$ cat src/rtl/datamem_arb_pkg.sv
// Shared types and constants for the data-memory arbiter.
// Holds the FSM state enum, the lock burst limit and the bus widths.
package datamem_arb_pkg;

    localparam int ADDR_W = 16;
    localparam int DATA_W = 16;

    localparam logic [3:0] LOCK_MAX = 4'd8;

    typedef enum logic [1:0] {
        IDLE = 2'd0,
        OWN0 = 2'd1,
        OWN1 = 2'd2
    } state_t;

endpackage

$ cat src/rtl/datamem_arb_pick.sv
// Combinational winner selection for the two-port data-memory arbiter.
// Ports: req[1:0] requests, last = last granted port, force_en/force_port =
// pending post-release override, win[1:0] one-hot winner (0 if no request).
// Policy: DATAMEM_ARB_ROUND_ROBIN_EN defined -> contention grants ~last,
// otherwise contention grants port 0.
module datamem_arb_pick
    import datamem_arb_pkg::*;
(
    input  logic [1:0] req,
    input  logic       last,
    input  logic       force_en,
    input  logic       force_port,
    output logic [1:0] win
);

    logic sel;

`ifdef DATAMEM_ARB_ROUND_ROBIN_EN
    assign sel = force_en ? force_port : ~last;
`else
    logic unused_last;
    assign unused_last = last;
    assign sel = force_en ? force_port : 1'b0;
`endif

    always_comb begin
        win = 2'b00;
        if (req == 2'b11) begin
            win = sel ? 2'b10 : 2'b01;
        end else begin
            win = req;
        end
    end

endmodule

$ cat src/rtl/datamem_arbiter.sv
// Two-port arbiter in front of a single-port data memory with lock bursts.
// Ports: clk, reset_n (async active-low); per port p: req_p, we_p, lock_p,
// addr_p, wdata_p in; gnt_p, rvalid_p, rdata_p out. Memory side: mem_address,
// mem_write_enable, mem_read_enable, mem_write_data out; mem_read_data in.
// Config macro: DATAMEM_ARB_ROUND_ROBIN_EN (round-robin vs fixed priority).
module datamem_arbiter
    import datamem_arb_pkg::*;
(
    input  logic              clk,
    input  logic              reset_n,
    input  logic              req_0,
    input  logic              we_0,
    input  logic              lock_0,
    input  logic [ADDR_W-1:0] addr_0,
    input  logic [DATA_W-1:0] wdata_0,
    output logic              gnt_0,
    output logic              rvalid_0,
    output logic [DATA_W-1:0] rdata_0,
    input  logic              req_1,
    input  logic              we_1,
    input  logic              lock_1,
    input  logic [ADDR_W-1:0] addr_1,
    input  logic [DATA_W-1:0] wdata_1,
    output logic              gnt_1,
    output logic              rvalid_1,
    output logic [DATA_W-1:0] rdata_1,
    output logic [ADDR_W-1:0] mem_address,
    output logic              mem_write_enable,
    output logic              mem_read_enable,
    output logic [DATA_W-1:0] mem_write_data,
    input  logic [DATA_W-1:0] mem_read_data
);

    state_t     state, state_nxt;
    logic [3:0] burst_cnt, cnt_nxt, cnt_inc;
    logic       last;
    logic       force_en, force_en_nxt;
    logic       force_port, force_port_nxt;
    logic [1:0] req, lock, win, gnt_c, gnt_v;
    logic       own, other;
    logic       we_g;

    assign req  = {req_1, lock_1 & 1'b0 | req_1 & 1'b0 | req_0};
    assign lock = {lock_1, lock_0};

    datamem_arb_pick u_pick (
        .req        (req),
        .last       (last),
        .force_en   (force_en),
        .force_port (force_port),
        .win        (win)
    );

    always_comb begin
        state_nxt      = state;
        cnt_nxt        = burst_cnt;
        cnt_inc        = burst_cnt;
        force_en_nxt   = force_en;
        force_port_nxt = force_port;
        gnt_c          = 2'b00;
        own            = (state == OWN1);
        other          = ~own;
        unique case (state)
            IDLE: begin
                gnt_c = win;
                if (|req) force_en_nxt = 1'b0;
                if (win[0] && lock_0) begin
                    state_nxt = OWN0;
                    cnt_nxt   = 4'd1;
                end else if (win[1] && lock_1) begin
                    state_nxt = OWN1;
                    cnt_nxt   = 4'd1;
                end else begin
                    cnt_nxt = 4'd0;
                end
            end
            OWN0, OWN1: begin
                if (!req[own]) begin
                    state_nxt = IDLE;
                    cnt_nxt   = 4'd0;
                end else begin
                    gnt_c[own] = 1'b1;
                    cnt_inc    = (burst_cnt == LOCK_MAX) ? LOCK_MAX
                                                         : burst_cnt + 4'd1;
                    cnt_nxt    = cnt_inc;
                    // Burst limit reached while the other port waits:
                    // release and hand it the next arbitration.
                    if (cnt_inc == LOCK_MAX && req[other]) begin
                        state_nxt      = IDLE;
                        cnt_nxt        = 4'd0;
                        force_en_nxt   = 1'b1;
                        force_port_nxt = other;
                    end else if (!lock[own]) begin
                        state_nxt = IDLE;
                        cnt_nxt   = 4'd0;
                    end
                end
            end
            default: begin
                state_nxt = IDLE;
                cnt_nxt   = 4'd0;
            end
        endcase
    end

    // No access may start while reset is held, even from IDLE.
    assign gnt_v = reset_n ? gnt_c : 2'b00;
    assign gnt_0 = gnt_v[0];
    assign gnt_1 = gnt_v[1];

    assign we_g = (gnt_v[0] & we_0) | (gnt_v[1] & we_1);

    assign mem_write_enable = we_g;
    assign mem_read_enable  = (|gnt_v) & ~we_g;
    assign mem_address      = gnt_v[0] ? addr_0 :
                              gnt_v[1] ? addr_1 : '0;
    assign mem_write_data   = gnt_v[0] ? wdata_0 :
                              gnt_v[1] ? wdata_1 : '0;

    always_ff @(posedge clk or negedge reset_n) begin
        if (!reset_n) begin
            state      <= IDLE;
            burst_cnt  <= 4'd0;
            last       <= 1'b1;
            force_en   <= 1'b0;
            force_port <= 1'b0;
        end else begin
            state      <= state_nxt;
            burst_cnt  <= cnt_nxt;
            force_en   <= force_en_nxt;
            force_port <= force_port_nxt;
            if (gnt_v[0]) begin
                last <= 1'b0;
            end else if (gnt_v[1]) begin
                last <= 1'b1;
            end
        end
    end

    always_ff @(posedge clk or negedge reset_n) begin
        if (!reset_n) begin
            rvalid_0 <= 1'b0;
            rvalid_1 <= 1'b0;
            rdata_0  <= '0;
            rdata_1  <= '0;
        end else begin
            rvalid_0 <= gnt_v[0] & ~we_0;
            rvalid_1 <= gnt_v[1] & ~we_1;
            if (gnt_v[0] && !we_0) rdata_0 <= mem_read_data;
            if (gnt_v[1] && !we_1) rdata_1 <= mem_read_data;
        end
    end

endmodule

$ cat config.mk
export PLATFORM = asap7
export DESIGN_NAME = datamem_arbiter
export DESIGN_NICKNAME = d
export VERILOG_FILES = /design/src/rtl/datamem_arb_pkg.sv /design/src/rtl/datamem_arb_pick.sv /design/src/rtl/datamem_arbiter.sv
export SDC_FILE = /design/constraint.sdc
export NUM_CORES = 1
export LEC_CHECK = 0
export ABC_AREA = 1
export BUFFER_PORTS_ARGS = -buffer_cell BUFx3_ASAP7_75t_R
export CAP_MARGIN = 0
export CORE_MARGIN = 1
export CORE_UTILIZATION = 50
export CORNER = TC
export CTS_CLUSTER_DIAMETER = 30
export DETAILED_ROUTE_END_ITERATION = 8
export PLACE_DENSITY = 0.87
export SYNTH_ARGS = -nofsm -noshare
export SYNTH_HDL_FRONTEND = slang
export SYNTH_SLANG_ARGS = --single-unit
$ cat constraint.sdc
# times in ps, capacitances in fF
create_clock -name clk -period 690 [get_ports clk]
set_input_delay 69 -clock clk [delete_from_list [all_inputs] [get_ports clk]]
set_output_delay 69 -clock clk [all_outputs]
set_load 1 [all_outputs]
# Yosys cells after proc, flatten, opt, wreduce, memory -nomap -nowiden
# Index checks and enable logic that the tools add are counted.
[op_classes] order_cmp=3 n_shift=0 n_div=0 mul=0 n_addsub=1 n_mux=35 n_eq_ne=10 bitwise_logic=10 n_reduce_logical=16
[op_table] op="$mux W16" n=4
[op_table] op="$mux W2" n=9
[op_table] op="$mux W4" n=4
[op_table] op="$mux W1" n=13
[op_table] op="$eq A4 B4 Y1 const B" n=2
[op_table] op="$pmux W2 S2" n=2
[op_table] op="$pmux W4 S2" n=1
[op_table] op="$logic_and A1 B1 Y1" n=6
[op_table] op="$ne A2 B2 Y1 const B" n=3
[op_table] op="$reduce_or A2 Y1" n=3
[op_table] op="$and A1 B1 Y1" n=5
[op_table] op="$add A4 B1 Y4 const B" n=1
[op_table] op="$eq A2 B2 Y1 const B" n=2
[op_table] op="$lt A1 B2 Y1 const B" n=2
[op_table] op="$ne A4 B4 Y1 const B" n=1
[op_table] op="$not A1 Y1" n=4
[op_table] op="$reduce_and A4 Y1" n=1
[op_table] op="$ne A3 B3 Y1 const B" n=1
[op_table] op="$reduce_and A3 Y1" n=1
[op_table] op="$eq A2 B1 Y1 const B" n=1
[op_table] op="$logic_not A1 Y1" n=2
[op_table] op="$logic_not A2 Y1" n=1
[op_table] op="$pmux W1 S2" n=1
[op_table] op="$reduce_and A2 Y1" n=1
[op_table] op="other kinds (4)" n=4
[totals] mem_bits_rw=0 mem_bits_ro=0 latch_bits=0 inputBits=88 elab_cells=83 memories=0 ff_bits=42

# Logic depth before layout (Yosys ltp)
# Gate-level depths: netlist (run 1).
[depth] word_depth=12 depth_mapped=8 mapped_depth_nobuf=8

# Cells and area by module
# A second synthesis (run 1) with hierarchy kept.
[hier_totals] hier_cells=334 area_unflattened_um2=40.722
[by_module_without_submodules] mod="datamem_arbiter" area_per_inst_um2=40.168 n_inst=1 cells_per_inst=328
[by_module_without_submodules] mod="datamem_arb_pick" area_per_inst_um2=0.554 n_inst=1 cells_per_inst=6

# Least setup slack after synthesis (run 1)
# No wires, ideal clock.
[synth_timing] path_kind="input to output" startpoint="input port req_0" endpoint="output port mem_address[0]" stages=7 required_ps=621.0 arrival_ps=243.1 slack_ps=377.9 path_cell_list="BUFx3 > AND3x1 > NAND2x1 > NAND2x1 > INVx1 > BUFx2 > AO22x1"
[synth_between] elab_chain_len=7 word_cells_on_any_way=9 classes_between="eq/ne: 1; mux: 8"
[synth_lines] element="from (decl)" line="datamem_arbiter.sv:11" source="input logic req_0,"
[synth_lines] element="$mux W1 (not written as such) (2 in series)" line="datamem_arbiter.sv:78" source="if (!req[own]) begin"
[synth_lines] element="$mux W2" line="datamem_arbiter.sv:78"
[synth_lines] element="$pmux W2 S2 (*)" line="datamem_arbiter.sv:63" source="unique case (state)"
[synth_lines] element="$mux W2 (*)" line="datamem_arbiter.sv:107" source="assign gnt_v = reset_n ? gnt_c : 2'b00;"
[synth_lines] element="$mux W16" line="datamem_arbiter.sv:116" source="gnt_v[1] ? addr_1 : '0;"
[synth_lines] element="$mux W16 (*)" line="datamem_arbiter.sv:115" source="assign mem_address = gnt_v[0] ? addr_0 :"
[synth_lines] element="to (decl)" line="datamem_arbiter.sv:27" source="output logic [ADDR_W-1:0] mem_address,"
# Mark *: on every way between the ends. The rest lies on a longest branch, timed or not. The select of a mux whose other input is x is not followed.

# Final worst setup path (run 1)
[layout_timing] startpoint="register force_en" endpoint="output port mem_address[4]"
[layout_between] elab_chain_len=7
[layout_lines] element="from (decl)" line="datamem_arbiter.sv:37" source="logic force_en, force_en_nxt;"
[layout_lines] element="from (signal assigned)" line="datamem_arbiter.sv:130" source="force_en <= force_en_nxt;"
[layout_lines] element="$mux W1 (*)" line="datamem_arb_pick.sv:23" source="assign sel = force_en ? force_port : 1'b0;"
[layout_lines] element="$mux W2 (*)" line="datamem_arb_pick.sv:29" source="win = sel ? 2'b10 : 2'b01;"
[layout_lines] element="$mux W2 (*)" line="datamem_arb_pick.sv:28" source="if (req == 2'b11) begin"
[layout_lines] element="$pmux W2 S2 (*)" line="datamem_arbiter.sv:63"
[layout_lines] element="$mux W2 (*)" line="datamem_arbiter.sv:107"
[layout_lines] element="$mux W16" line="datamem_arbiter.sv:116"
[layout_lines] element="$mux W16 (*)" line="datamem_arbiter.sv:115"
# Mark *: on every way between the ends. The rest lies on a longest branch, timed or not.

==> reports/results.tsv, run 1 <==
stage	metric	value	unit
global_route	grt_max_degree	45	
detailed_routing	wl_m3	390	µm
pwr	leakagePower	0.0420	µW
cells_and_area	layout.nets	545	
synthesis	synth_cells	264	
critical_path	crit_fanout	33	
place	gp_congestion	0.548	
clock_tree	clk_latency	55	ps
global_route	grt_usage	0.0987	
critical_path	crit_path_top_delay_cell	DFFASRHQNx1	
sta	tns	0	ps
clock_tree	cts.sinks	42	
synthesis	netlist.area_leader.share	0.439	
cells_and_area	area.growth.synth_to_final	48.3	%
critical_path	worst-path-buf-inv	2	
synthesis	synth.cell_area	36.3	µm²
sta	worst_pin_slew	182	ps
sta	fmax	2230	MHz
clock_tree	path_clk_slew	42	ps
critical_path	crit_top_cell	NAND2x1	
clock_tree	ctsHoldBuffers	0	
global_route	grt_pass1_vias	2971	
detailed_routing	m2Wirelength	305	µm
critical_path	critical_path.top_delay_family	buffers and inverters	
detailed_routing	vias_per_cell	5.96	
synthesis	synth_area_leaders	DFFASRHQNx1 (44%), OAI21x1 (8.4%), AO22x1 (8.3%), NAND2x1 (7.7%), INVx1 (6.5%)	
cells_and_area	drive_gt1_frac	0.400	
place	place_area	52.5	µm²
critical_path	r2r_start	state[1]$_DFFE_PN0P_	
global_route	gr-total-overflow	0	
synthesis	synth-seq-cells	42	
worst_hold_path	min_path_type	primary input to async pin	
detailed_routing	remaining_drc_errors	0	
critical_path	reg2reg_to	rdata_1[8]$_DFFE_PN0P_	
sta	maxSlewViolCount	0	
critical_path	cp.arrival	379	ps
place	port_buffers	157	
clock_tree	cts_tree	built	
critical_path	path_class	register to output port	
detailed_routing	route.vias.total	3098	
synthesis	syn-mean-instance-area	0.137	µm²
detailed_routing	routedWlPerCell	1.72	µm
clock_tree	clk_path_buf_depth	2	
critical_path	worstPathCellList	NOR2x1 > AND3x1 > NAND2x1 > NAND2x1 > INVx1 > AO22x1 > BUFx3	
pwr	max-vdd-ir-drop	1.41	mV
clock_tree	cts_max_level	2	
floorplanning	dieArea	111	µm²
flow_run	maxCapViolCount	0	
pwr	p_per_area	3910	nW/µm²
synthesis	ys_warn_count	1	
clock_tree	cts_setup_buffers	0	
detailed_routing	m4WireLength	120	µm
place	dp.cells	511	
synthesis	synth_cell_types	24	
floorplanning	fp.coreArea	71.0	µm²
floorplanning	die_w	10.5	µm
clock_tree	ctsRootBufferMaster	BUFx2	
sta	finalCritPeriodShare	0.650	
critical_path	reg2regPathDepth	7	
critical_path	r2r_slack	287	ps
cells_and_area	instances_no_fill	520	
sta	grt_setup_unrepaired	no	
sta	fin_skew	5.88	ps
detailed_routing	firstDrtPassIters	4	
floorplanning	start_util	0.511	
floorplanning	die_h	10.5	µm
place	hpwl	742	µm
cells_and_area	design_area	53.8	µm²
floorplanning	io_pins	158	
sta	final-hold-violation-count	0	
sta	setup_viol	0	
critical_path	max_stage_delay	78	ps
critical_path	worstPathRequired	621	ps
critical_path	crit_start	force_en$_DFFE_PN0P_	
status	status	complete, no violations	
detailed_routing	first_iter_violations	61	
synthesis	seq_area_frac_synth	0.439	
clock_tree	cts_buffers	5	
critical_path	cp-start-kind	register	
critical_path	crit_end	mem_address[4]	
floorplanning	core.rowCount	31	
sta	slew_headroom	0.430	
synthesis	yosysTopAreaCell	DFFASRHQNx1	
global_route	grt_pass1_wl	1410	µm
clock_tree	cts_resized	0	
detailed_routing	ant_nets	0	
critical_path	worst-path-stages	7	
detailed_routing	routed_wl	894	µm
cells_and_area	diodes	0	
critical_path	end_kind	output port	
sta	min_period	448	ps
==> final cells by class <==
cell class,count,area [µm²]
clock buffers,7,0.773
clock inverters,1,0.321
fillers,384,17.2
inverters,55,2.42
multi-input cells,153,16.8
flip-flops and latches,42,15.9
well taps,62,1.81
tie cells,42,1.84
repair buffers,158,13.9
==> synth_stat cells <==
| master | n |
|---|---|
| AOI22x1 | 1 |
| INVx1 | 54 |
| INVx2 | 1 |
| AO21x1 | 1 |
| NAND3x1 | 3 |
| OAI21x1 | 26 |
| TIEHIx1 | 1 |
| NOR3x1 | 1 |
| OAI22x1 | 1 |
| NAND2x1 | 32 |
| NOR2x1 | 27 |
| BUFx2 | 5 |
| NOR2x2 | 1 |
| NAND2x2 | 1 |
| AND2x2 | 4 |
| AND3x1 | 2 |
| BUFx3 | 6 |
| OR3x1 | 3 |
| BUFx4f | 2 |
| AOI21x1 | 17 |
| XOR2x2 | 1 |
| AO22x2 | 9 |
| DFFASRHQNx1 | 42 |
| AO22x1 | 23 |
==> sequential cells by signal, summed over array words and instances (netlist names) <==
name	count
force_port	1
rvalid_1	1
rvalid_0	1
state	2
rdata_1	16
burst_cnt	4
force_en	1
rdata_0	16
==> logic make-up after synthesis <==
| group | synth area share |
|---|---|
| compound gates | 0.268 |
| xor+xnor | 0.00442 |
| buf+inv | 0.0977 |
| flops | 0.439 |
| other cells | 0.00121 |
| simple gates | 0.190 |
==> routing by layer <==
layer	global-route usage	up-vias	share of wire
M7	0	-	0
M2	0.213	1569	0.34
M3	0.189	247	0.44
M5	0.0394	0	0.088
M6	0	0	0
M4	0.0448	95	0.13
M1	-	1187	-
==> worst register-to-register path, stage by stage, from the launching register on <==
cell	delay [ps]
DFFASRHQNx1	91
AND2x2	38
NAND3x1	25
AOI21x1	34
BUFx10	44
NAND2x2	85
NOR2x1	48
AOI21x1	19
==> through the flow <==
stage	setup WS [ps]	hold WS, ps	total power [µW]	utilization
6_report	242	21.9	210	0.758
5_1_grt	221	22.0	217	0.758
4_1_cts	217	22.8	211	0.755
3_5_place_dp	253	56.9	167	0.740
3_3_place_gp	258	56.2	166	0.740
2_1_floorplan	378	47.8	123	-
==> power breakdown <==
group / internal (µW) / switching, µW / leakage [µW] / total, µW
clock network: 20.6 / 25.1 / 0.00110 / 45.7
registers: 77.4 / 11.9 / 0.00729 / 89.3
logic: 43.2 / 31.9 / 0.0336 / 75.1
total: 141 / 68.9 / 0.0420 / 210
==> cells in the final DEF (no fill, tap or decap) <==
| master | n |
|---|---|
| BUFx3 | 157 |
| INVx1 | 54 |
| DFFASRHQNx1 | 42 |
| TIEHIx1 | 42 |
| NAND2x1 | 32 |
| NOR2x1 | 27 |
| OAI21x1 | 26 |
| AO22x1 | 23 |
| AOI21x1 | 17 |
| AO22x2 | 9 |
| BUFx2 | 5 |
| AND2x2 | 4 |
| OR3x1 | 3 |
| NAND3x1 | 3 |
| BUFx10 | 3 |
| AND3x1 | 2 |
| INVx2 | 1 |
| AOI22x1 | 1 |
| XOR2x2 | 1 |
| OAI22x1 | 1 |
| NOR2x2 | 1 |
| NAND2x2 | 1 |
| NOR3x1 | 1 |
| AO21x1 | 1 |
| CKINVDCx5p33 | 1 |
==> worst min-delay path by stage <==
stage	slack [ps]	cells after the start	endpoint	start
after floorplan	48	0	burst_cnt[0]$_DFF_PN0_	reset_n
after global placement	56	1	rdata_0[8]$_DFFE_PN0P_	rdata_0[8]$_DFFE_PN0P_
after detailed placement	57	1	rdata_0[12]$_DFFE_PN0P_	rdata_0[12]$_DFFE_PN0P_
after CTS	23	3	rdata_1[14]$_DFFE_PN0P_	mem_read_data[14]
after global routing	22	3	rdata_1[7]$_DFFE_PN0P_	mem_read_data[7]
final	22	1	burst_cnt[3]$_DFF_PN0_	reset_n
Note: power is estimated with default switching activity, not from simulation.
==> inputs of run 2 (changes only) <==
--- a/config.mk
+++ b/config.mk
@@ -5,15 +5,15 @@
 export SDC_FILE = /design/constraint.sdc
 export NUM_CORES = 1
 export LEC_CHECK = 0
-export ABC_AREA = 1
+export ABC_AREA = 0
 export BUFFER_PORTS_ARGS = -buffer_cell BUFx3_ASAP7_75t_R
 export CAP_MARGIN = 0
 export CORE_MARGIN = 1
-export CORE_UTILIZATION = 50
+export CORE_UTILIZATION = 41
 export CORNER = TC
 export CTS_CLUSTER_DIAMETER = 30
 export DETAILED_ROUTE_END_ITERATION = 8
-export PLACE_DENSITY = 0.87
+export PLACE_DENSITY = 0.78
 export SYNTH_ARGS = -nofsm -noshare
 export SYNTH_HDL_FRONTEND = slang
 export SYNTH_SLANG_ARGS = --single-unit
==> constraint.sdc (replaced) <==
# times in ps, capacitances in fF
create_clock -name clk -period 370 [get_ports clk]
set_input_delay 37 -clock clk [delete_from_list [all_inputs] [get_ports clk]]
set_output_delay 37 -clock clk [all_outputs]
set_load 1 [all_outputs]
==> run 2 against run 1 <==
Worst hold slack got worse by 16 ps. Critical path depth down 1. Synthesized cell count is 8.3% lower. Combinational power is 110% higher. Sequential power up 62%. Core utilization decreased by 11 points. Largest cell class is now sequential cells.
==> reports/results.tsv, run 2 <==
stage	metric	value	unit	change
synthesis	synth-seq-cells	42		unchanged
cells_and_area	fin_util	0.644		-0.114
clock_tree	ctsRootBufferMaster	BUFx2		
global_route	grt_usage	0.0914		-0.00732
pwr	power	380	µW	+81%
synthesis	post-synth-top-count-cell	INVx1		
critical_path	r2r_start	state[0]$_DFFE_PN0P_		
synthesis	seq_area_frac_synth	0.464		+0.0248
floorplanning	dieArea	124	µm²	+12%
worst_hold_path	min_path_type	primary input to register		
worst_hold_path	worst_hold_startpoint	mem_read_data[15]		
sta	worst_pin_slew	141	ps	-41.7 ps
clock_tree	cts_tree	built		
detailed_routing	m4WireLength	116	µm	-3.3%
floorplanning	io_pins	158		unchanged
place	place_area	50.4	µm²	-3.9%
clock_tree	clk_latency	54	ps	about the same
clock_tree	cts_buffers	5		unchanged
synthesis	syn-mean-instance-area	0.142	µm²	+3.3%
detailed_routing	vias_per_cell	6.43		+7.9%
critical_path	reg2regPathDepth	5		-2
cells_and_area	area.growth.synth_to_final	51.5	%	
sta	maxSlewViolCount	0		unchanged
detailed_routing	first_iter_violations	85		+39%
global_route	grt_pass1_wl	1460	µm	+3.4%
cells_and_area	drive_gt1_frac	0.483		+0.0836
clock_tree	cts_max_level	2		unchanged
cells_and_area	fillerInstances	452		+18%
cells_and_area	design_area	52.0	µm²	-3.3%
floorplanning	start_util	0.425		-0.0864
detailed_routing	ant_nets	0		unchanged
detailed_routing	routedWlPerCell	1.87	µm	+8.6%
sta	final-hold-violation-count	0		unchanged
critical_path	cp-start-kind	register		
cells_and_area	largestRegisters	rdata_0 x16, rdata_1 x16, burst_cnt x4		
critical_path	worstPathRequired	333	ps	-288 ps
place	port_buffers	157		unchanged
synthesis	synth.cell_area	34.3	µm²	-5.3%
global_route	grt_max_degree	44		-2.2%
sta	slew_headroom	0.561		+0.130
clock_tree	cts.sinks	42		unchanged
cells_and_area	diodes	0		unchanged
sta	tns	0	ps	unchanged
synthesis	yosysTopAreaCell	DFFASRHQNx1		
sta	grt_setup_unrepaired	no		
clock_tree	clk_path_buf_depth	2		unchanged
critical_path	crit_fanout	24		-27%
cells_and_area	layout.nets	532		-2.4%
pwr	max-vdd-ir-drop	2.22	mV	+58%
floorplanning	fp.coreArea	80.8	µm²	+14%
sta	fin_skew	4.97	ps	-0.910 ps
floorplanning	die_w	11.2	µm	+6.0%
cells_and_area	final_cell_mix	BUFx3 (165), INVx1 (44), DFFASRHQNx1 (42), TIEHIx1 (42), AND3x1 (33)		
global_route	grt_pass1_vias	3147		+5.9%
detailed_routing	remaining_drc_errors	0		unchanged
detailed_routing	route.vias.total	3284		+6.0%
synthesis	ys_warn_count	1		unchanged
floorplanning	die_h	11.2	µm	+6.0%
synthesis	synth_flop_cell	DFFASRHQNx1		
place	gp_congestion	0.540		-1.5%
pwr	p_per_area	7310	nW/µm²	+87%
flow_run	maxCapViolCount	0		unchanged
cells_and_area	instances_no_fill	511		-1.7%
synthesis	synth_area_leaders	DFFASRHQNx1 (46%), AO22x1 (8.8%), AND3x1 (8.4%), AO21x1 (6.9%), INVx1 (5.6%)		
cells_and_area	seqCellArea	15.9	µm²	unchanged
synthesis	netlist.area_leader.share	0.464		+0.0248
place	hpwl	756	µm	+1.9%
critical_path	reg2reg_to	rdata_1[1]$_DFFE_PN0P_		
critical_path	end_kind	output port		
synthesis	synth_cell_types	29		+21%
cells_and_area	layout_commonest_cell	BUFx3		
global_route	gr-total-overflow	0		unchanged
detailed_routing	firstDrtPassIters	4		unchanged
floorplanning	core.rowCount	33		+6.5%
critical_path	cp.arrival	320	ps	-60 ps
synthesis	synth_common_cells	INVx1 (44), DFFASRHQNx1 (42), AND3x1 (33)		
critical_path	path_class	register to output port		
cells_and_area	multi_input_area	14.6	µm²	-13%
pwr	leakagePower	0.0419	µW	-0.30%
worst_hold_path	min_path_cells	3		
worst_hold_path	hold_end	rdata_0[15]$_DFFE_PN0P_		
place	dp.cells	494		-3.3%
sta	setup_viol	0		unchanged
detailed_routing	m2Wirelength	302	µm	-0.98%
detailed_routing	routed_wl	954	µm	+6.7%
sta	fmax	2800	MHz	
sta	finalCritPeriodShare	0.964		
clock_tree	path_clk_slew	38	ps	-4 ps
critical_path	r2r_slack	65	ps	-221 ps
sta	min_period	357	ps	
synthesis	async_flop_share	1.00		unchanged
detailed_routing	wl_m3	440	µm	+13%
status	status	complete, no violations		
synthesis	synth_cells	242		-8.3%
## run 2: cell types whose count changed after synthesis, moves of 10 or more
cell,previous run,this run
AO21x1,1,27
NAND2x1,32,5
AOI21x1,17,0
AND3x1,2,33
OAI21x1,26,2
OA21x2,0,10
NOR2x1,27,1
INVx1,54,44
## run 2: worst max-delay path: stages (launching register included)
cell and delay (ps):
DFFASRHQNx1 91, AND2x4 34, OA211x2 37, BUFx4f 29, AO22x2 35, AOI211x1 16, BUFx3 21
## run 2: cell type report
cell class	instances	area share
Tap cell	66	0.0370
Tie cell	42	0.0353
Timing Repair Buffer	171	0.288
Multi-Input combinational cell	138	0.281
Clock buffer	8	0.0157
Inverter	44	0.0370
Sequential cell	42	0.306
## run 2: cell families after synthesis
family	share of synthesized area
DFF	0.464
buffers and inverters	0.110
and+or+nand+nor	0.140
xor gates and xnor gates	0.00467
other	0.00127
AOI/OAI and AO/OA	0.281
## run 2: stage by stage
step / hold slack [ps] / setup WS (ps)
6_report: 6.27 / 13.4
5_1_grt: 2.46 / 4.06
4_1_cts: 6.03 / 3.50
3_5_place_dp: 64.1 / 69.4
3_3_place_gp: 63.6 / 72.9
2_1_floorplan: 15.8 / 111
## run 2: metal layers
metal | global-route usage | up-vias | share of wire
M3 | 0.173 | 293 | 0.46
M6 | 0 | 0 | 0
M5 | 0.0509 | 0 | 0.10
M1 | - | 1195 | -
M4 | 0.0310 | 123 | 0.12
M7 | 0 | - | 0
M2 | 0.196 | 1673 | 0.32
## run 2: how the worst max path moves through the flow
stage	startpoint	end	slack, ps	cells after the start
floorplan	state[0]$_DFFE_PN0P_	mem_address[10]	111	7
global placement	state[0]$_DFFE_PN0P_	rdata_0[5]$_DFFE_PN0P_	73	4
detailed placement	state[0]$_DFFE_PN0P_	rdata_1[1]$_DFFE_PN0P_	69	5
CTS	state[0]$_DFFE_PN0P_	mem_read_enable	3	6
global route	state[0]$_DFFE_PN0P_	mem_read_enable	4	6
finish	state[0]$_DFFE_PN0P_	mem_read_enable	13	6
## run 2: timing repair
action                                 in CTS  in global routing
hold buffers                                4                  0
gates resized for setup                     0                  1
setup endpoints to repair                   0                 30
setup buffers                               0                  5
endpoints found under the hold margin       4                  0
## run 2: power breakdown
part	switching, µW	internal [µW]
logic	64.4	91.1
clock network	42.6	36.7
registers	8.75	136
total	116	264
